File: src/rtl/uart_pkg.sv
// Shared UART definitions: transmit state encoding, character width and default bit timing.
package uart_pkg;

    localparam int UART_DATA_W               = 7;
    localparam int UART_DEFAULT_CLKS_PER_BIT = 434;

    typedef enum logic [2:0] {
        IDLE,
        START,
        DATA,
        PARITY,
        STOP
    } tx_state_t;

endpackage

File: src/rtl/odd_parity_gen.sv
// Combinational odd-parity generator: the output makes data plus parity carry an odd number of ones.
module odd_parity_gen
    import uart_pkg::*;
(
    input  logic [UART_DATA_W-1:0] data_i,
    output logic                   parity_o
);

    assign parity_o = ~(^data_i);

endmodule

File: src/rtl/tx_frame_serializer.sv
// UART transmit framer/serializer: start, 7 data bits LSB first, odd parity, stop bit(s).
// Define TX_TWO_STOP_EN to send two stop bits instead of one.
module tx_frame_serializer
    import uart_pkg::*;
#(
    parameter int CLKS_PER_BIT = UART_DEFAULT_CLKS_PER_BIT
) (
    input  logic                   clk,
    input  logic                   rst_n,
    input  logic [UART_DATA_W-1:0] tx_data,
    input  logic                   tx_valid,
    output logic                   tx_ready,
    output logic                   tx_serial,
    output logic                   tx_busy,
    output logic                   tx_done
);

    localparam int               CNT_W     = (CLKS_PER_BIT > 1) ? $clog2(CLKS_PER_BIT) : 1;
    localparam logic [CNT_W-1:0] BAUD_LAST = CNT_W'(CLKS_PER_BIT - 1);
    localparam logic [CNT_W-1:0] BAUD_PRE  = CNT_W'(CLKS_PER_BIT - 2);
    localparam logic [CNT_W-1:0] CNT_ONE   = CNT_W'(1);
    localparam logic [2:0]       DATA_LAST = 3'(UART_DATA_W - 1);
`ifdef TX_TWO_STOP_EN
    localparam logic [2:0]       STOP_LAST = 3'd1;
`else
    localparam logic [2:0]       STOP_LAST = 3'd0;
`endif

    tx_state_t              state_q;
    logic [CNT_W-1:0]       cnt_q;
    logic [2:0]             idx_q;
    logic [UART_DATA_W-1:0] shift_q;
    logic                   parity_q;
    logic                   serial_q;
    logic                   busy_q;
    logic                   done_q;
    logic                   par_bit;
    logic                   baud_end;
    logic                   last_stop;

    // Shift register is untouched during START, so it still holds the accepted character.
    odd_parity_gen u_parity (
        .data_i   (shift_q),
        .parity_o (par_bit)
    );

    assign baud_end  = (cnt_q == BAUD_LAST);
    assign last_stop = (state_q == STOP) && (idx_q == STOP_LAST);

    assign tx_ready  = (state_q == IDLE);
    assign tx_serial = serial_q;
    assign tx_busy   = busy_q;
    assign tx_done   = done_q;

    always_ff @(posedge clk or negedge rst_n) begin
        if (!rst_n) begin
            state_q  <= IDLE;
            cnt_q    <= '0;
            idx_q    <= '0;
            shift_q  <= '0;
            parity_q <= 1'b0;
            serial_q <= 1'b1;
            busy_q   <= 1'b0;
            done_q   <= 1'b0;
        end else begin
            // The line follows the state one cycle later; busy and done track the state itself.
            case (state_q)
                START:   serial_q <= 1'b0;
                DATA:    serial_q <= shift_q[0];
                PARITY:  serial_q <= parity_q;
                default: serial_q <= 1'b1;
            endcase

            done_q <= last_stop && (cnt_q == BAUD_PRE);

            if (state_q == START) begin
                parity_q <= par_bit;
            end

            case (state_q)
                IDLE: begin
                    cnt_q <= '0;
                    idx_q <= '0;
                    if (tx_valid) begin
                        shift_q <= tx_data;
                        state_q <= START;
                        busy_q  <= 1'b1;
                    end
                end
                START: begin
                    if (baud_end) begin
                        cnt_q   <= '0;
                        state_q <= DATA;
                    end else begin
                        cnt_q <= cnt_q + CNT_ONE;
                    end
                end
                DATA: begin
                    if (baud_end) begin
                        cnt_q   <= '0;
                        shift_q <= shift_q >> 1;
                        if (idx_q == DATA_LAST) begin
                            idx_q   <= '0;
                            state_q <= PARITY;
                        end else begin
                            idx_q <= idx_q + 3'd1;
                        end
                    end else begin
                        cnt_q <= cnt_q + CNT_ONE;
                    end
                end
                PARITY: begin
                    if (baud_end) begin
                        cnt_q   <= '0;
                        state_q <= STOP;
                    end else begin
                        cnt_q <= cnt_q + CNT_ONE;
                    end
                end
                STOP: begin
                    if (baud_end) begin
                        cnt_q <= '0;
                        if (last_stop) begin
                            idx_q   <= '0;
                            state_q <= IDLE;
                            busy_q  <= 1'b0;
                        end else begin
                            idx_q <= idx_q + 3'd1;
                        end
                    end else begin
                        cnt_q <= cnt_q + CNT_ONE;
                    end
                end
                default: begin
                    state_q <= IDLE;
                    busy_q  <= 1'b0;
                end
            endcase
        end
    end

endmodule

File: config.mk
export PLATFORM = asap7
export DESIGN_NAME = tx_frame_serializer
export DESIGN_NICKNAME = d
export VERILOG_FILES = /design/src/rtl/uart_pkg.sv /design/src/rtl/odd_parity_gen.sv /design/src/rtl/tx_frame_serializer.sv
export SDC_FILE = /design/constraint.sdc
export NUM_CORES = 1
export LEC_CHECK = 0
export BUFFER_PORTS_ARGS = -buffer_cell BUFx4_ASAP7_75t_R
export CAP_MARGIN = 20
export CELL_PAD_IN_SITES_DETAIL_PLACEMENT = 1
export CELL_PAD_IN_SITES_GLOBAL_PLACEMENT = 1
export CORE_MARGIN = 1
export CORE_UTILIZATION = 48
export CORNER = BC
export CTS_CLUSTER_SIZE = 28
export DETAILED_ROUTE_END_ITERATION = 12
export PLACE_DENSITY_LB_ADDON = 0.15
export SYNTH_ARGS = -nofsm -noshare
export SYNTH_HDL_FRONTEND = slang
export SYNTH_SLANG_ARGS = --single-unit
File: constraint.sdc
# times in ps, capacitances in fF
create_clock -name clk -period 220 [get_ports clk]
set_input_delay 33 -clock clk [delete_from_list [all_inputs] [get_ports clk]]
set_output_delay 33 -clock clk [all_outputs]
set_load 1 [all_outputs]
* After elaboration in Yosys (flattened, before gate mapping)
Index checks and enable logic that the tools add are counted.
Word-level totals: bits of input ports 10, register bits after elaboration 26
Cells by class: equality and inequality tests 14, bitwise logic cells 2, mux-type cells 23, $add $sub $neg 2, reductions and logical operators 14
Operators with widths (number):
- $mux 3 | 11
- $eq 9x9->1 const B | 2
- $pmux 9 s2 | 1
- $pmux 3 s5 | 1
- $mux 7 | 2
- $ne 2x2->1 const B | 7
- $pmux 7 s2 | 1
- $add 9x1->9 const B | 1
- $mux 9 | 1
- $pmux 3 s3 | 1
- $reduce_and 7->1 | 1
- $reduce_xor 7->1 | 1
- $eq 3x2->1 const B | 2
- $eq 3x3->1 const B | 2
- $logic_not 3->1 | 2
- $pmux 1 s3 | 2
- $reduce_and 3->1 | 2
- $reduce_and 4->1 | 1
- $reduce_bool 2->1 | 2
- $reduce_or 4->1 | 1
- $add 3x1->3 const B | 1
- $eq 3x1->1 const B | 1
- $mux 1 | 3
- $reduce_bool 3->1 | 1
- other kinds (3) | 5

* Logic depth before layout (Yosys ltp)
Gate-level depths: netlist of the first run.
word-level depth 5, depth in mapped cells 8

* Cells and area by module
From an unflattened synthesis of the first run, not the netlist that was laid out.
Second synthesis, totals: cells, all modules 177, area, all modules 24.640 um^2
By module, submodules not included:
- tx_frame_serializer | cells each 171, area each 23.620 um^2, times used 1
- odd_parity_gen | cells each 6, area each 1.021 um^2, times used 1

* Worst setup path before layout of the first run
No wires, ideal clock.
path kind register to register, start register state_q[1], end register cnt_q[6], slack 26.0 ps, path buffers 1, required time 205.2 ps, period minus slack after synthesis 194.0 ps, stages on the path, launching flop included 7, arrival 179.2 ps, setup time 14.8 ps, cell sequence DFFASRHQNx1 BUFx6f AOI21x1 OR5x1 OR3x1 NAND2x1 OA211x2
Between the ends: longest elaborated chain between the ends 3
RTL lines:
- from (decl) | RTL line tx_frame_serializer.sv:29 | tx_state_t state_q;
- from (signal assigned) | RTL line tx_frame_serializer.sv:57 | state_q <= IDLE;
- from (signal assigned) | RTL line tx_frame_serializer.sv:86 | state_q <= START;
- from (signal assigned) | RTL line tx_frame_serializer.sv:93 | state_q <= DATA;
- $eq 3x3->1 (tied with other cells) | RTL line tx_frame_serializer.sv:80 | case (state_q)
- $reduce_or 4->1 (no source line)
- $pmux 9 s2 / $reduce_bool 2->1 (equally long branches)
- to (signal assigned) | RTL line tx_frame_serializer.sv:95 | cnt_q <= cnt_q + CNT_ONE;
- to (signal assigned) | RTL line tx_frame_serializer.sv:109 | cnt_q <= cnt_q + CNT_ONE;
- to (signal assigned) | RTL line tx_frame_serializer.sv:117 | cnt_q <= cnt_q + CNT_ONE;
- to (decl) | RTL line tx_frame_serializer.sv:30 | logic [CNT_W-1:0] cnt_q;
Parallel ways exist; a longest one is shown, timed or not. A chain may end at the register's enable or synchronous reset.

* Worst setup path after layout of the first run
start register state_q[1], end output tx_ready
Between the ends: longest elaborated chain between the ends 1
RTL lines:
- $logic_not 3->1 | RTL line tx_frame_serializer.sv:50 | assign tx_ready = (state_q == IDLE);
- to (decl) | RTL line tx_frame_serializer.sv:12 | output logic tx_ready,
No other way between the ends.

==> results.md, run 1 <==
- The total half-perimeter wirelength after legalization and detailed placement is 394 um.
- The count of final max-slew check failures is 0.
- The height of the die is 9.15 um.
- The fraction of layout instances using a drive strength above 1 is 0.335.
- The worst setup path startpoint is state_q[1].
- Entering global routing, the biggest net connects 27 pins.
- Measured on the finished design, the core utilization comes to 0.582.
- The width of the die is 9.15 um.
- The count of antenna diodes in the layout is 0.
- Dividing the synthesized area by the synthesized cell count gives 0.140 um^2.
- With fillers left out, the area of the finished cells amounts to 28.9 um^2.
- Of the total power, the clock network draws 0.140.
- TritonCTS built the clock tree.
- STA classifies the critical path endpoint as an output pin.
- The share of the synthesized area in the top cell type is 0.401.
- The clock root buffer is BUFx2.
- The number of vias after detailed routing is 1774.
- The number of iterations in the first detailed-routing pass is 2.
- The element type at the critical path start is a register.
- The total number of yosys warnings is 1.
- The core region is 49.7 um^2.
- Of the total power, the share spent switching nets is 0.361.
- The startpoint of the worst-slack reg-to-reg timing path is state_q[1].
- Data on the critical path is required at its endpoint by 187 ps.
- At the end of the flow, the number of nets in the layout was 232.
- The leakage power is 16.0 nW.
- The final setup TNS is 0 ps.
- The fill cell instance count of the final layout is 358.
- The all-layer global routing usage is 0.0781.
- The DRC violation count after routing is 0.
- The largest total area in the synthesized netlist belongs to DFFASRHQNx1.
- The share of the clock period used by the worst path is 0.924.
- Summed over all nets, the switching power comes to 0.207 mW.
- By area the synthesized netlist is led by DFFASRHQNx1, AND3x1, OAI21x1, XNOR2x2, OA21x2.
- The worst-skew pair later-pin latency is 39 ps.
- The internal portion of the total power is 0.366 mW.
- The share of total power dissipated in combinational logic is 0.432.
- The per-cell via count in the routed design is 6.50.
- In the synthesized netlist the async set-or-reset flop fraction comes to 1.00.
- The count of cells along the worst register-to-register path is 6.
- The highest attainable clock frequency is 4.92 GHz.
- STA puts the critical path data arrival time at 170 ps.
- For this run, the register share of the synthesized area comes to 0.401.
- The worst slew slack as a fraction of its limit is 0.847.
- The via count of the first global-routing pass was 1761.
- The number of violations reported at the end of detailed-routing iteration 0 is 45.
- Summed over all layers, the global routing overflow is 0.
- The number of clock sinks is 26.
- VDD sags by at most 4600 uV.
- The number of input and output port buffers inserted is 13.
- The maximum clock path buffer count is 2.
- The number of buffers created by CTS is 3.
- The gate count of the mapped netlist is 175.
- The count of nets left with antenna violations once routing finished came out at 0.
- The number of endpoints with negative hold slack in the final report is 0.
- At the pin with the least slew margin, the transition time is 48.9 ps.
- The final critical delay including setup and external delays is 203 ps.
- The capture point of the worst path is tx_ready.
- Between clock sinks in the finished design, the worst skew comes to 3.93 ps.
- In this run the number of H-tree levels came out at 1.
- The final wirelength is 517 um.
- The number of ports placed on the die boundary is 14.
- The min-delay analysis places its worst path in the category input port to async pin.
- The category of the critical setup timing path is register to output pin.
- The final number of setup-violating endpoints is 0.
- The synthesized area is 24.6 um^2.
- The last weighted congestion value of the routability-driven placer is 0.520.
- The endpoint identified for the worst register-to-register timing path is shift_q[4].
- The initialized floorplan defines 26 standard-cell rows.
- The post-CTS resize count is 0.
- The worst register-to-register path has a setup slack of 18 ps.
- After synthesis, the netlist uses 33 different library cells.
- From synthesis to final layout, the design area changed by 17.8%.
- Counting flops and latches in the post-synthesis netlist gives 26.
- For this configuration, the core starts out at a cell density of 0.494.
- The max-cap check violation count is 0.
- Of all nets on the critical path, the largest fanout is 10.
- The sequential fraction of design power is 0.428.
- Setup repair after global routing left no endpoint under its margin.
- The run finished with clean final reports.
- The most common flop cell mapped by yosys is DFFASRHQNx1.
- The clock-pin transition on the worst setup and hold timing paths is 35 ps.
- Dividing total power by cell area gives a power density of 19800 mW/mm^2.
- The area of the die is 83.8 um^2.
- The worst path meets setup with 16.6 ps of slack.
- The first global-routing pass estimated 849 um of wire.
- Timing analysis after detailed placement gives a worst setup slack of 19.9 ps.
- The detail-routed net length per standard cell is 1.89 um.
- The area after detailed placement is 28.3 um^2.
==> power groups by stage <==
| stage | Sequential (mW) | Combinational [mW] | Clock (mW) |
|---|---|---|---|
| after global placement | 0.248 | 0.242 | 0 |
| after floorplan | 0.240 | 0.222 | 0 |
| after CTS | 0.245 | 0.248 | 0.0816 |
| after global routing | 0.248 | 0.257 | 0.0861 |
| after detailed placement | 0.250 | 0.245 | 0 |
| final | 0.245 | 0.247 | 0.0800 |
==> cell families after synthesis <==
group	Yosys count	synth area share
and+or+nand+nor	67	0.260
other	1	0.00178
xor gates and xnor gates	11	0.0719
DFF	26	0.401
AOI/OAI and AO/OA	45	0.200
buffers and inverters	25	0.0647
==> timing repair <==
item | 4_1_cts | 5_1_grt
setup buffers | 3 | 0
endpoints found under the setup margin | 1 | 0
hold buffers | 1 | 0
hold endpoints to repair | 25 | 0
==> layout make-up <==
class | count | area (um^2) | share of cell area
clock buffers | 3 | 0.219 | 0.00756
clock inverters | 1 | 0.0729 | 0.00252
inverters | 19 | 0.860 | 0.0298
multi-input cells | 123 | 13.1 | 0.452
flip-flops and latches | 26 | 9.86 | 0.341
well taps | 52 | 1.52 | 0.0524
tie cells | 26 | 1.14 | 0.0393
repair buffers | 23 | 2.19 | 0.0756
==> worst min path at each step <==
stage	slack, ps	start	endpoint	cells after the start
final	9	rst_n	idx_q[2]	2
after global routing	7	rst_n	idx_q[1]	2
after CTS	8	rst_n	idx_q[1]	2
after detailed placement	43	rst_n	idx_q[1]	1
after global placement	42	rst_n	idx_q[1]	1
after floorplan	7	rst_n	tx_serial	0
==> cell usage after synthesis, types with 2 or more instances <==
cell and number:
AND3x1 15, OA211x2 6, XNOR2x2 8, AND4x1 4, OA21x2 11, NAND2x1 10
OAI21x1 11, DFFASRHQNx1 26, OR4x1 5, AO32x1 3, AO21x1 11, BUFx6f 4
OR2x2 4, OR3x1 11, AND2x2 5, INVx1 18, BUFx2 2, NOR2x1 4
XOR2x2 3
==> cells in the final DEF, fill, tap and decap left out, drive strengths merged, types with 3 or more instances in the layout <==
master	count
OR4	5
XNOR2	8
OA21	11
TIEHI	26
OA211	6
AO21	11
AND4	5
BUF	26
OR2	5
AO32	3
AND3	15
XOR2	3
NAND2	11
OAI21	11
INV	20
NOR2	5
AND2	6
OR3	13
DFFASRHQN	26
==> routing by layer <==
metal  wire, um  track usage
M2          187        0.163
M3          291        0.176
M5            9       0.0190
M4           28       0.0158
M6            0            0
M7            0            0
==> critical path, stage by stage (launching register included) <==
cell	delay, ps
DFFASRHQNx1	55
NAND2x2	19
OR2x2	30
INVx3	8
BUFx4	19
==> through the flow <==
stage	hold WS (ps)	cells	total power, mW
after global routing	6.62	273	0.591
after floorplan	7.21	200	0.461
final	8.87	273	0.572
after global placement	42.3	265	0.490
after detailed placement	42.9	265	0.495
after CTS	8.49	273	0.575
==> sequential cells by signal, indices dropped and copies added (netlist names) <==
name	flops
tx_serial	1
tx_busy	1
idx_q	3
shift_q	7
state_q	3
parity_q	1
cnt_q	9
tx_done	1
(Power assumes the default switching activity.)
==> run 2, diff against run 1 <==
==> constraint.sdc (replaced) <==
# times in ps, capacitances in fF
create_clock -name clk -period 220 [get_ports clk]
set_input_delay 33 -clock clk [delete_from_list [all_inputs] [get_ports clk]]
set_output_delay 33 -clock clk [all_outputs]
set_load 5 [all_outputs]
==> run 2 against run 1 <==
  * First-iteration DRC count fell by 24%
  * Register-to-register slack hardly changed
  * Utilization increased by 0.29 points
  * Critical path depth unchanged
  * Critical path type unchanged
  * Sequential share of layout area decreased by 0.17 points
  * Sequential power barely moved
  * Non-clock buffer count up 1
  * Global-route usage is 0.19 points lower
  * Power fell by 0.12%
  * Worst hold slack about the same
  * Wire length shrank 2.1%
  * Final cell count up 0.37%
==> results.md, run 2 (synthesized netlist as in run 1, its figures left out) <==
- The worst-skew pair later-pin latency is 39 ps (about the same).
- The pin count of the biggest net entering global routing is 27 (unchanged).
- The last weighted congestion value of the routability-driven placer was 0.524 (+0.75%).
- The clock-pin transition on the worst setup and hold timing paths is 36 ps (about the same).
- The share of total power consumed by net switching was 0.360 (-0.000856).
- The final critical delay including setup and external delays was 205 ps (+1.26 ps).
- The number of input and output port buffers inserted is 13 (unchanged).
- The total half-perimeter wirelength after legalization and detailed placement is 379 um (-3.8%).
- The critical path data required time is 187 ps (about the same).
- The slew at the pin with the worst max-slew slack is 50.2 ps (+1.28 ps).
- The count of final max-slew check failures is 0 (unchanged).
- The width of the die was 9.15 um (unchanged).
- The power per cell area is 19700 mW/mm^2 (-0.63%).
- The number of endpoints with negative hold slack in the final report is 0 (unchanged).
- The all-layer global routing usage was 0.0763 (-0.00187).
- The clock network fraction of total power is 0.139 (about the same).
- The overall overflow remaining after global route is 0 (unchanged).
- The final cell utilization of the core was 0.585 (+0.00294).
- The count of cells along the worst register-to-register path was 6 (unchanged).
- STA classifies the critical path startpoint as a register.
- The highest attainable clock frequency is 4.89 GHz (-0.62%).
- The final number of setup-violating endpoints is 0 (unchanged).
- The net load switching power is 0.206 mW (-0.36%).
- The register with the most flip-flops is cnt_q.
- Setup repair after global routing left no endpoint under its margin.
- The number of vias after detailed routing came to 1792 (+1.0%).
- The worst slew slack as a fraction of its limit came to 0.843 (-0.00401).
- The design internal power is 0.366 mW (about the same).
- The site row count is 26 (unchanged).
- The worst setup path is captured at an output pin.
- The number of iterations in the first detailed-routing pass is 2 (unchanged).
- The slowest stage of the critical path belongs to the cell DFFASRHQNx1.
- The effective utilization at floorplan is 0.494 (unchanged).
- The number of nets in the layout came to 233 (+0.43%).
- The wire length of the first global-routing pass was 836 um (-1.5%).
- The per-cell via count in the routed design is 6.54 (+0.65%).
- The flow ran to the end, and the final reports show no timing, DRC or antenna violations.
- The area of the die is 83.8 um^2 (unchanged).
- The max-cap check violation count is 0 (unchanged).
- The detail-routed net length per standard cell is 1.85 um (-2.5%).
- The sequential fraction of design power is 0.428 (about the same).
- The longest individual stage delay on the worst path is 56 ps (+2 ps).
- The share of the clock period used by the worst path is 0.930 (+0.00573).
- The worst path arrival time was 172 ps (about the same).
- The DRC violation count after routing came to 0 (unchanged).
- The number of buffers created by CTS is 3 (unchanged).
- The number of clock sinks came to 26 (unchanged).
- The maximum clock path buffer count was 2 (unchanged).
- The path class of the lowest-slack min-delay path is input port to async pin.
- The flip-flop count of the largest register, all copies and words added is 9 (unchanged).
- Relative to the synthesized area, the layout overhead comes to 18.3%.
- The H-tree depth is 1 (unchanged).
- The worst IR drop on VDD is 4910 uV (+6.7%).
- The largest fanout of any net on the critical path was 10 (unchanged).
- Leaving out fill and tap cells, the most frequent cells in the layout are DFFASRHQNx1, TIEHIx1, INVx1.
- The via count of the first global-routing pass is 1742 (-1.1%).
- TritonCTS built the clock tree.
- The fraction of layout instances using a drive strength above 1 is 0.338 (+0.00300).
- The final wirelength is 506 um (-2.1%).
- In the final layout, the registers with the most flip-flops are cnt_q x9, shift_q x7.
- By startpoint and endpoint, the worst setup path is classified as register to output pin.
- The maximum clock skew at final layout came to 4.01 ps (+0.0780 ps).
- The area of the core is 49.7 um^2 (unchanged).
- The height of the die is 9.15 um (unchanged).
- The count of antenna diodes in the layout is 0 (unchanged).
- The number of ports placed on the die boundary is 14 (unchanged).
- The leakage power came to 16.3 nW (+2.0%).
- The critical path goes through NAND2x2 -> OR2x2 -> INVx3 -> BUFx4.
- The number of violations reported at the end of detailed-routing iteration 0 is 34 (-24%).
- The final setup TNS is 0 ps (unchanged).
- The number of routed nets with antenna violations came to 0 (unchanged).
- The part of the power in combinational logic is 0.433 (about the same).
- The clock root buffer is BUFx2.
run 2: changes by cell type in the layout (fill, tap and decap cells not counted):
| cell | before | now |
|---|---|---|
| BUFx6f | 0 | 1 |
run 2: power by group through the flow:
stage                     Combinational [mW]  Clock (mW)  Sequential [mW]
final                                  0.248      0.0794            0.245
after global placement                 0.242           0            0.249
after floorplan                        0.225           0            0.240
after global routing                   0.257      0.0841            0.247
after detailed placement               0.243           0            0.250
after CTS                              0.248      0.0811            0.245
run 2: metal layers:
layer  track usage  up-vias  wire [um]  share of wire
M1               -      677          -              -
M2           0.166     1019        183           0.36
M3           0.168       87        274           0.54
M4          0.0163        9         36          0.071
M5          0.0155        0         11          0.022
M6               0        0          0              0
M7               0        -          0              0
run 2: critical path, delay by kind of cell, from the launching register on:
family | cells | cell delay, ps
flops | 1 | 56
simple gates | 2 | 45
buf+inv | 2 | 30
run 2: area by class of cell:
| type | count | area (um^2) |
|---|---|---|
| clock buffer | 3 | 0.219 |
| tie | 26 | 1.14 |
| multi-input combinational | 123 | 13.1 |
| timing repair buffer | 24 | 2.33 |
| tap | 52 | 1.52 |
| inverter | 19 | 0.860 |
| clock inverter | 1 | 0.0729 |
| sequential | 26 | 9.86 |
| fill | 372 | 20.6 |
run 2: repair_timing:
action	4_1_cts	5_1_grt
setup endpoints to repair	1	0
hold endpoints to repair	25	0
hold buffers	1	0
resized for setup	0	0
setup buffers	4	0
run 2: path summary, 6_finish.rpt:
| path | start | endpoint | slack, ps |
|---|---|---|---|
| worst max-delay path | state_q[0] | tx_ready | 15 |
| worst min-delay path | rst_n | cnt_q[6] | 9 |
| worst max register to register | state_q[1] | shift_q[3] | 17 |
| worst min register to register | tx_busy | tx_busy | 50 |
| max in group asynchronous | rst_n | tx_serial | 181 |
| min in group clk | tx_data[6] | shift_q[6] | 17 |
run 2: stage by stage:
step | hold WS (ps) | cell area [um^2] | setup WS, ps | std cells | power (mW)
CTS | 8.85 | 29.1 | 14.7 | 274 | 0.573
finish | 8.82 | 29.1 | 15.4 | 274 | 0.572
global route | 8.93 | 29.1 | 10.1 | 274 | 0.589
floorplan | 7.21 | 25.6 | 26.0 | 200 | 0.464
detailed placement | 42.2 | 28.3 | 20.7 | 265 | 0.494
global placement | 42.3 | 28.3 | 25.7 | 265 | 0.491
